==> src/rtl/weight_loader.sv <==
// weight_loader: fills a bank of NUM_WGT weight registers from a
// valid/ready stream. Optional checksum output under WGT_LOADER_CHECKSUM_EN.
module weight_loader #(
    parameter int WGT_WIDTH = 8,
    parameter int NUM_WGT   = 50,
    parameter int IDX_W     = 6
) (
    input  logic                           clk,
    input  logic                           rst_n,
    input  logic                           load_start,
    input  logic                           wgt_clear,
    input  logic [WGT_WIDTH-1:0]           wgt_in,
    input  logic                           wgt_valid,
    output logic                           wgt_ready,
    output logic [NUM_WGT*WGT_WIDTH-1:0]   weights_flat,
    output logic [IDX_W-1:0]               wgt_count,
    output logic                           load_busy,
`ifdef WGT_LOADER_CHECKSUM_EN
    output logic                           load_done,
    output logic [WGT_WIDTH+IDX_W-1:0]     wgt_checksum
`else
    output logic                           load_done
`endif
);

    localparam logic [IDX_W-1:0] LAST_IDX = IDX_W'(NUM_WGT - 1);

    typedef enum logic [1:0] {
        S_IDLE = 2'd0,
        S_LOAD = 2'd1,
        S_DONE = 2'd2
    } state_t;

    state_t state;
    state_t state_nxt;

    logic [NUM_WGT-1:0][WGT_WIDTH-1:0] bank;

    logic accept;
    logic last_beat;
    logic start_idle;
    logic start_load;
    logic clear_en;

    assign accept     = wgt_valid & wgt_ready;
    assign last_beat  = accept & (wgt_count == LAST_IDX);
    assign start_idle = (state == S_IDLE) & load_start;
    assign start_load = (state == S_LOAD) & load_start;
    assign clear_en   = (state == S_IDLE) & wgt_clear & ~load_start;

    // State register
    always_ff @(posedge clk or negedge rst_n) begin
        if (!rst_n) state <= S_IDLE;
        else        state <= state_nxt;
    end

    // Next-state logic
    always_comb begin
        state_nxt = state;
        unique case (state)
            S_IDLE: if (load_start) state_nxt = S_LOAD;
            S_LOAD: if (last_beat)  state_nxt = S_DONE;
            S_DONE: state_nxt = S_IDLE;
            default: state_nxt = S_IDLE;
        endcase
    end

    // Outputs decoded from state; ready never looks at valid or data
    always_comb begin
        wgt_ready = 1'b0;
        load_busy = 1'b0;
        load_done = 1'b0;
        unique case (state)
            S_LOAD: begin
                load_busy = 1'b1;
                wgt_ready = ~load_start;
            end
            S_DONE:  load_done = 1'b1;
            default: ;
        endcase
    end

    // Write index: restarts on any start, steps per accepted beat
    always_ff @(posedge clk or negedge rst_n) begin
        if (!rst_n) begin
            wgt_count <= '0;
        end else if (start_idle || start_load) begin
            wgt_count <= '0;
        end else if (accept) begin
            wgt_count <= last_beat ? '0 : wgt_count + 1'b1;
        end
    end

    // Weight bank: clear in IDLE, one entry written per accept
    always_ff @(posedge clk or negedge rst_n) begin
        if (!rst_n) begin
            bank <= '0;
        end else if (clear_en) begin
            bank <= '0;
        end else begin
            for (int i = 0; i < NUM_WGT; i++) begin
                if (accept && (wgt_count == IDX_W'(i))) bank[i] <= wgt_in;
            end
        end
    end

    assign weights_flat = bank;

`ifdef WGT_LOADER_CHECKSUM_EN
    // Running sum of the beats accepted in the current sequence
    always_ff @(posedge clk or negedge rst_n) begin
        if (!rst_n) begin
            wgt_checksum <= '0;
        end else if (start_idle || start_load || clear_en) begin
            wgt_checksum <= '0;
        end else if (accept) begin
            wgt_checksum <= wgt_checksum + (WGT_WIDTH+IDX_W)'(wgt_in);
        end
    end
`endif

endmodule

==> config.mk <==
export PLATFORM = ihp-sg13g2
export DESIGN_NAME = weight_loader
export DESIGN_NICKNAME = d
export VERILOG_FILES = /design/src/rtl/weight_loader.sv
export SDC_FILE = /design/constraint.sdc
export NUM_CORES = 1
export LEC_CHECK = 0
export CORE_ASPECT_RATIO = 0.8
export CORE_UTILIZATION = 59
export DETAILED_ROUTE_END_ITERATION = 7
export DONT_BUFFER_PORTS = 1
export GPL_ROUTABILITY_DRIVEN = 1
export PLACE_DENSITY = 0.76
export SETUP_SLACK_MARGIN = 0.4
export SLEW_MARGIN = 20
export SYNTH_ARGS = -nofsm -noshare
export SYNTH_HDL_FRONTEND = slang
export SYNTH_SLANG_ARGS = --single-unit
==> constraint.sdc <==
create_clock -name clk -period 1.6 [get_ports clk]
set_clock_uncertainty 0.15 [all_clocks]
set_input_delay 0.16 -clock clk [delete_from_list [all_inputs] [get_ports clk]]
set_output_delay 0.16 -clock clk [all_outputs]
set_load 0.005 [all_outputs]
==> flow_summary.toml, run 1 <==
[sta]
tightest_slew_ps = 1270
post-route-period-util_pct = 91.2
drv_fanout = 7
hold_ws_ps = -216
slew_violations = 0
clock.fmax_mhz = 686
finalCriticalPeriod_ps = 1460
rsz0062_at_grt = "true"
hold_viol_final = 50
finalSetupTns_ps = 0
relSlewSlack_pct = 49.5
setup_viol = 0

[detailed_routing]
drt_wl_total_mm = 91.2
avgRoutedWirePerCell_um = 42.5
ant_nets = 0
drt_iter0_markers = 1252
post-route-drc-count = 0
vias_per_cell = 7.52
vias = 16125
firstDrtPassIters = 5

[pwr]
power_density_nw_per_um2 = 587
p_leak_nw = 1420
total_power_mw = 23.3
ir_worst_vdd_v = 0.0156

[floorplanning]
die-area_um2 = 76300
ios = 422
die_h_um = 251
core_area_um2 = 56900
initial_core_util_pct = 60.2
die_w_um = 304
fp-row-count = 56
nWellTaps = 0

[placement]
numPlacedInstances = 1979
gp_congestion = 0.560
io_buffer_count = 0
hpwlAfterDp_mm = 61.5
placed_area_um2 = 33500

[clock_network]
h-tree-depth = 3
ctsRootBufferMaster = "buf_8"
clkLatencyLatePin_ps = 340
cts_buffers = 60
cts_buffer_depth = 3
cts.sinks = 408
cts_tree = "built"
cts.clk_slew.worst_paths_ps = 30

[synth]
yosysSeqAreaShare_pct = 58.3
syn-instance-count = 1925
synth_nets = 1938
synth_seq_cells = 408
yosysWarnings = 1
netlist_area_um2 = 34300
syn_avg_cell_area_um2 = 17.8
synth_cell_types = 29

[cells_and_area]
diodes = 0
layout-drive-gt1-share_pct = 17.6
fillers = 2392
nets = 2154
ff_latch_area_um2 = 20000
multi_input_area_um2 = 11200
syn_to_final_growth_pct = 15.8
final_cell_area_um2 = 39700
instances_no_fill = 2144

[global_routing]
grt_pass1_vias = 14762
grt_pass1_wl_mm = 127
grt_usage_pct = 14.7
grt-ovfl-total = 0
grt_start_max_net_pins = 378
antenna_found_initial = 0

[run]
maxCapViolations = 0

[worst_setup_path]
cp_data_arrival_time_ps = 1530
worst-path-max-fanout = 8
cp_data_required_time_ps = 1670
endpoint_kind = "flip-flop"
start_kind = "flip-flop"
critPathKind = "reg -> reg"

[outcome]
status = "complete, but fails checks"
failed_checks = "hold timing, fanout limit"

[min_path]
hold_path_class = "in -> reg"
[stage by stage]
step	util, %	worst slack (ps)
floorplan	-	402
global placement	58.8	65.4
detailed placement	58.8	-70.5
CTS	67.3	226
global route	69.7	78.8
finish	69.7	141
[routing by layer]
metal	wire length (um)	global-route usage, %	vias to the layer above
Metal3	41600	23.9	811
Metal1	-	-	7308
Metal2	44300	35.9	7986
Metal5	167	0	-
Metal4	5130	0.353	20
[power by group]
group | internal (mW) | switching, mW
Clock | 5.46 | 2.97
Combinational | 0.235 | 0.379
Sequential | 14.1 | 0.141
[kinds of logic after synthesis]
kind of cell	after synthesis	share of synthesized area, %
mux	3	0.159
buf+inv	249	9.68
flops	408	58.3
xor+xnor	2	0.0847
compound gates	408	10.8
simple gates	855	20.9
[synth_stat cells]
master / number / share of area (%)
a21o_1: 1 / 0.037
a21oi_1: 10 / 0.26
a221oi_1: 2 / 0.085
and2_1: 48 / 1.3
and3_1: 4 / 0.15
and4_2: 1 / 0.048
buf_1: 28 / 0.59
buf_16: 6 / 0.79
buf_2: 111 / 2.9
buf_4: 46 / 1.9
buf_8: 47 / 3.2
dfrbpq_1: 408 / 58
inv_1: 11 / 0.17
mux2_1: 3 / 0.16
nand2_1: 353 / 7.5
nand2_2: 1 / 0.032
nand2b_1: 4 / 0.11
nand2b_2: 1 / 0.042
nand3_1: 404 / 11
nand4_1: 8 / 0.25
nor2_1: 12 / 0.25
nor2b_1: 6 / 0.16
nor2b_2: 2 / 0.074
nor3_1: 7 / 0.19
nor3_2: 1 / 0.048
nor4_2: 1 / 0.064
o21ai_1: 395 / 10
or2_1: 2 / 0.053
xor2_1: 2 / 0.085
[flip-flops by register name (all words and copies together) (netlist names)]
register	cells
weights_flat	400
wgt_count	6
state	2
[final timing paths]
kind / start / end / slack [ps] / cells past startpoint
min in group asynchronous: rst_n / weights_flat[361] / -140 / 0
max in group asynchronous: rst_n / weights_flat[78] / 480 / 4
max reg2reg: state[0] / weights_flat[195] / 140 / 9
max: state[0] / weights_flat[195] / 140 / 9
min: wgt_in[6] / weights_flat[94] / -220 / 2
min reg2reg: weights_flat[254] / weights_flat[254] / 160 / 2
[worst max-delay path: stages (launching register included)]
cell and delay, ps:
dfrbpq_2 200, nor2b_2 130, buf_1 90, and3_2 180
buf_16 110, buf_16 70, buf_16 70, buf_1 60
and2_2 180, o21ai_1 90
[cell type report]
class | count | area share (%)
inverter | 11 | 0.151
multi-input combinational | 1268 | 28.1
timing repair buffer | 392 | 14.4
sequential | 408 | 50.4
clock buffer | 65 | 6.94
[layout by cell type (no fill, tap or decap), types with 6 or more instances in the layout]
cell type        n
a21oi_1          7
and2_2          43
buf_1          149
buf_16          90
buf_2           94
buf_4           42
buf_8           68
dfrbpq_1       400
dfrbpq_2         8
dlygate4sd3_1   14
inv_1           11
nand2_1        351
nand3_1        404
nand4_1          8
nor2_1           6
nor2_2           6
nor3_2           7
o21ai_1        395
[repair_timing]
item,4_1_cts,5_1_grt
endpoints found under the hold margin,280,253
endpoints found under the setup margin,408,515
setup buffers,52,23
hold buffers,7,14
resized for setup,281,107
pin swaps,107,73
(Power assumes the default switching activity.)
==> run 2, diff against run 1 <==
--- a/config.mk
+++ b/config.mk
@@ -6,11 +6,11 @@
 export NUM_CORES = 1
 export LEC_CHECK = 0
 export CORE_ASPECT_RATIO = 0.8
-export CORE_UTILIZATION = 59
+export CORE_UTILIZATION = 61
 export DETAILED_ROUTE_END_ITERATION = 7
 export DONT_BUFFER_PORTS = 1
 export GPL_ROUTABILITY_DRIVEN = 1
-export PLACE_DENSITY = 0.76
+export PLACE_DENSITY = 0.78
 export SETUP_SLACK_MARGIN = 0.4
 export SLEW_MARGIN = 20
 export SYNTH_ARGS = -nofsm -noshare
==> run 2 against run 1 <==
Against the previous run:
- the run ends with hold timing, fanout limit, setup timing unresolved
- global-route usage increased by 1.8 points
- clock power up 2%
- first-iteration DRC count increased by 64%
- critical endpoint is now weights_flat[6]
- via count rose by 11%
- count of clock-buffer cells in the layout unchanged
- setup slack got worse by 160 ps
- combinational power increased by 38%
- fmax is 9.8% lower
- cell count grew 3.1%
- sequential cell count stayed put
- critical path depth did not move
==> flow_summary.toml, run 2 (synthesis results as in run 1) <==
[floorplanning]
die-area_um2 = 74100
die_h_um = 247
core_area_um2 = 55000
die_w_um = 300
ios = 422
fp-row-count = 55
initial_core_util_pct = 62.3
nWellTaps = 0

[worst_setup_path]
endpoint_kind = "flip-flop"
worst-path-max-fanout = 8
worstReg2RegStart = "wgt_count[2]"
critPathKind = "reg -> reg"
cp_data_required_time_ps = 1650
cp_data_arrival_time_ps = 1670
rr_worst_depth = 9
r2r-end = "weights_flat[6]"
start_kind = "flip-flop"
reg2reg_slack_ps = -20

[cells_and_area]
diodes = 0
instances_no_fill = 2211
utilization_pct = 81.3
nets = 2221
final_cell_mix = "nand3_1, dfrbpq_1, o21ai_1"
largest_reg_flops = 400
syn_to_final_growth_pct = 30.4
final_common_cell = "nand3_1"
layout-drive-gt1-share_pct = 27.8

[detailed_routing]
firstDrtPassIters = 5
vias = 17840
drt_wl_total_mm = 108
avgRoutedWirePerCell_um = 48.9
drt_iter0_markers = 2056
vias_per_cell = 8.07
post-route-drc-count = 0
ant_nets = 0

[clock_network]
cts_buffer_depth = 3
cts.clk_slew.worst_paths_ps = 30
clkLatencyLatePin_ps = 340
cts_buffers = 60
cts_tree = "built"
cts.sinks = 408
h-tree-depth = 3
ctsRootBufferMaster = "buf_8"

[placement]
hpwlAfterDp_mm = 60.9
gp_congestion = 0.564
numPlacedInstances = 1985
io_buffer_count = 0

[sta]
hold_ws_ps = -144
setup_viol = 2
post-route-period-util_pct = 101
hold_viol_final = 162
clock.fmax_mhz = 618
finalCriticalPeriod_ps = 1620
rsz0062_at_grt = "true"
tightest_slew_ps = 610
slew_violations = 0
relSlewSlack_pct = 75.7
post-route-worst-setup-slack_ps = -17.7
drv_fanout = 7
finalSetupTns_ps = -21.5

[pwr]
pwr-share-comb_pct = 3.6
p_leak_nw = 1180
intPower_mw = 19.9
seq_power_share_pct = 60.2
total_power_mw = 23.7
p_switching_mw = 3.75
clkPwrFrac_pct = 36.2
ir_worst_vdd_v = 0.0123
power_density_nw_per_um2 = 530
swShare_pct = 15.8

[global_routing]
antenna_found_initial = 0
grt_start_max_net_pins = 388
grt-ovfl-total = 0
grt_pass1_vias = 15828
grt_pass1_wl_mm = 139
grt_usage_pct = 16.5

[min_path]
hold_path_class = "in -> async"

[run]
maxCapViolations = 0

[outcome]
status = "complete, but fails checks"
failed_checks = "hold timing, fanout limit, setup timing"
[run 2: changes by cell type in the layout (fill, tap and decap cells not counted), moves of 3 or more]
| cell | previous run | this run |
|---|---|---|
| nand2_1 | 351 | 242 |
| nand2_2 | 3 | 112 |
| buf_16 | 90 | 172 |
| buf_8 | 68 | 130 |
| buf_1 | 149 | 88 |
| buf_2 | 94 | 77 |
| dlygate4sd3_1 | 14 | 19 |
| a21oi_1 | 7 | 3 |
| a21oi_2 | 3 | 7 |
| buf_4 | 42 | 38 |
| nor2_1 | 6 | 3 |
| nor2_2 | 6 | 9 |
[run 2: metrics by stage]
stage	worst slack (ps)	area, um2
3_3_place_gp	80.6	33700
3_5_place_dp	45.8	33700
2_1_floorplan	402	34300
5_1_grt	-48.2	44700
4_1_cts	233	41900
6_report	-17.7	44700
[run 2: power by group through the flow]
stage               clock network, mW  logic (mW)  registers [mW]
floorplan                           0       0.310            14.3
global placement                    0       0.348            14.4
detailed placement                  0       0.365            14.4
CTS                              8.38       0.550            14.3
global route                     8.83       0.880            14.3
finish                           8.57       0.850            14.3
[run 2: repair_timing]
item / 4_1_cts / 5_1_grt
pin swaps: 286 / 150
gates resized for setup: 629 / 214
setup buffers: 91 / 37
hold buffers: 10 / 17
endpoints found under the hold margin: 294 / 237
setup endpoints to repair: 406 / 457
[run 2: final cells by class]
| type | count | area [um2] |
|---|---|---|
| clock buffer | 65 | 2750 |
| fill | 1634 | 10300 |
| inverter | 11 | 59.9 |
| multi-input combinational | 1268 | 11600 |
| sequential | 408 | 20000 |
| timing repair buffer | 459 | 10300 |
[run 2: metal layers]
layer	wire (um)	GRT usage, %	vias to the layer above
Metal1	-	-	7450
Metal2	50500	39.9	8899
Metal5	396	0	-
Metal4	11600	2.22	59
Metal3	45700	25.6	1432
[run 2: critical path, stage by stage (launching register included)]
cell and delay [ps]:
dfrbpq_2 250, buf_8 110, nor4_2 190, buf_2 160
buf_1 90, nand4_1 110, buf_4 140, buf_8 90
nand3_1 60, o21ai_1 90
[run 2: worst max-delay path by stage]
stage,startpoint,cells after the start,to
after CTS,wgt_count[2],7,weights_flat[257]
after global placement,state[1],6,weights_flat[230]
after global routing,wgt_count[2],9,weights_flat[6]
after floorplan,wgt_count[4],7,weights_flat[200]
final,wgt_count[2],9,weights_flat[6]
after detailed placement,state[1],6,weights_flat[206]
==> run 3, diff against run 2 <==
--- a/config.mk
+++ b/config.mk
@@ -6,11 +6,12 @@
 export NUM_CORES = 1
 export LEC_CHECK = 0
 export CORE_ASPECT_RATIO = 0.8
-export CORE_UTILIZATION = 61
+export CORE_UTILIZATION = 35
 export DETAILED_ROUTE_END_ITERATION = 7
 export DONT_BUFFER_PORTS = 1
 export GPL_ROUTABILITY_DRIVEN = 1
-export PLACE_DENSITY = 0.78
+export PLACE_DENSITY = 0.48
+export RECOVER_POWER = 100
 export SETUP_SLACK_MARGIN = 0.4
 export SLEW_MARGIN = 20
 export SYNTH_ARGS = -nofsm -noshare
==> run 3 against run 2 <==
Against the previous run:
- the run ends with hold timing, fanout limit unresolved
- sequential cell count stayed put
- first-iteration DRC count fell by 58%
- non-clock buffer count decreased by 52
- core utilization shrank 39 points
- via count decreased by 13%
==> flow_summary.toml, run 3 (synthesis results as in run 1) <==
[outcome]
status = "complete, but fails checks"
failed_checks = "hold timing, fanout limit"

[worst_setup_path]
rr_worst_depth = 8
reg2reg_slack_ps = 140
cp_data_arrival_time_ps = 1470
critPathKind = "reg -> reg"
endpoint_kind = "flip-flop"
start_kind = "flip-flop"
worst-path-max-fanout = 6
cp_data_required_time_ps = 1610

[pwr]
seq_power_share_pct = 59.1
clkPwrFrac_pct = 37.7
p_leak_nw = 3790
p_switching_mw = 3.80
intPower_mw = 20.3
ir_worst_vdd_v = 0.00824
swShare_pct = 15.8
power_density_nw_per_um2 = 592
pwr-share-comb_pct = 3.3
total_power_mw = 24.1

[cells_and_area]
diodes = 0
final_cell_area_um2 = 40700
instances_no_fill = 2159
largest_reg_flops = 400
syn_to_final_growth_pct = 18.8
final_common_cell = "dfrbpq_1"
layout-drive-gt1-share_pct = 17.5
utilization_pct = 42.2
nets = 2169
final_cell_mix = "dfrbpq_1, nand3_1, o21ai_1"

[sta]
finalSetupTns_ps = 0
hold_ws_ps = -101
drv_fanout = 10
slew_violations = 0
tightest_slew_ps = 794
setup_viol = 0
rsz0062_at_grt = "true"
post-route-worst-setup-slack_ps = 140
finalCriticalPeriod_ps = 1460
post-route-period-util_pct = 91.3
hold_viol_final = 66
relSlewSlack_pct = 68.3
clock.fmax_mhz = 685

[detailed_routing]
drt_wl_total_mm = 103
post-route-drc-count = 0
vias_per_cell = 7.18
firstDrtPassIters = 4
vias = 15499
ant_nets = 0
drt_iter0_markers = 860
avgRoutedWirePerCell_um = 47.5

[global_routing]
grt_start_max_net_pins = 400
grt_usage_pct = 10.3
grt_pass1_wl_mm = 136
grt-busiest-layer = "Metal2"
use_metal3_pct = 15.8
grt-ovfl-total = 0
use_metal2_pct = 26.1
grtUsagemetal4_pct = 0.140
grt_pass1_vias = 14917
antenna_found_initial = 0

[clock_network]
cts.clk_slew.worst_paths_ps = 30
cts_buffer_depth = 3
clkLatencyLatePin_ps = 290
cts_tree = "built"
ctsRootBufferMaster = "buf_16"
cts.sinks = 408
h-tree-depth = 3
cts_buffers = 60

[floorplanning]
fp-row-count = 73
die_h_um = 315
die_w_um = 385
die-area_um2 = 121000
nWellTaps = 0
core_area_um2 = 96400
initial_core_util_pct = 35.5
ios = 422

[placement]
pre_cts_slack_ps = -94.6
gp_congestion = 0.502
hpwlAfterDp_mm = 69.0
numPlacedInstances = 1989
io_buffer_count = 0
placed_area_um2 = 33600

[min_path]
hold_path_class = "in -> async"

[run]
maxCapViolations = 0
-- run 3: cell types whose count changed in the layout (fill, tap and decap cells not counted), sizes merged --
cell / delta
buf: -55
dlygate4sd3: +3
-- run 3: power by group through the flow --
stage | registers (mW) | clock network [mW] | logic (mW)
after global routing | 14.3 | 9.47 | 0.857
after detailed placement | 14.4 | 0 | 0.373
final | 14.2 | 9.08 | 0.786
after floorplan | 14.3 | 0 | 0.310
after CTS | 14.3 | 9.09 | 0.462
after global placement | 14.4 | 0 | 0.362
-- run 3: worst max-delay path, cell delays in order, from the launching register on --
cell and delay, ps:
dfrbpq_1 270, buf_8 120, buf_8 70, and4_1 230, nand4_1 130, buf_2 160
buf_8 100, nand3_1 50, o21ai_1 60
-- run 3: area by class of cell --
type	instances	area, um2
flip-flops and latches	408	20000
multi-input cells	1268	11200
inverters	11	59.9
clock buffers	65	2950
repair buffers	407	6580
fillers	5750	55700
-- run 3: worst paths after layout --
kind	start	end
max	wgt_count[2]	weights_flat[379]
min	rst_n	weights_flat[41]
max reg2reg	wgt_count[2]	weights_flat[379]
min reg2reg	weights_flat[131]	weights_flat[131]
max in group asynchronous	rst_n	weights_flat[379]
min in group clk	wgt_in[1]	weights_flat[145]
-- run 3: repair_timing --
item                                   CTS  global route
setup buffers                           30            42
endpoints found under the hold margin  272           255
setup endpoints to repair              407           561
pin swaps                               97           137
gates cloned                             0             1
gates resized for setup                256           218
hold buffers                             7            23
-- run 3: routing by layer --
layer | vias up | wire (um)
Metal1 | 7370 | -
Metal2 | 7758 | 56200
Metal3 | 369 | 44000
Metal4 | 2 | 2360
Metal5 | - | 21
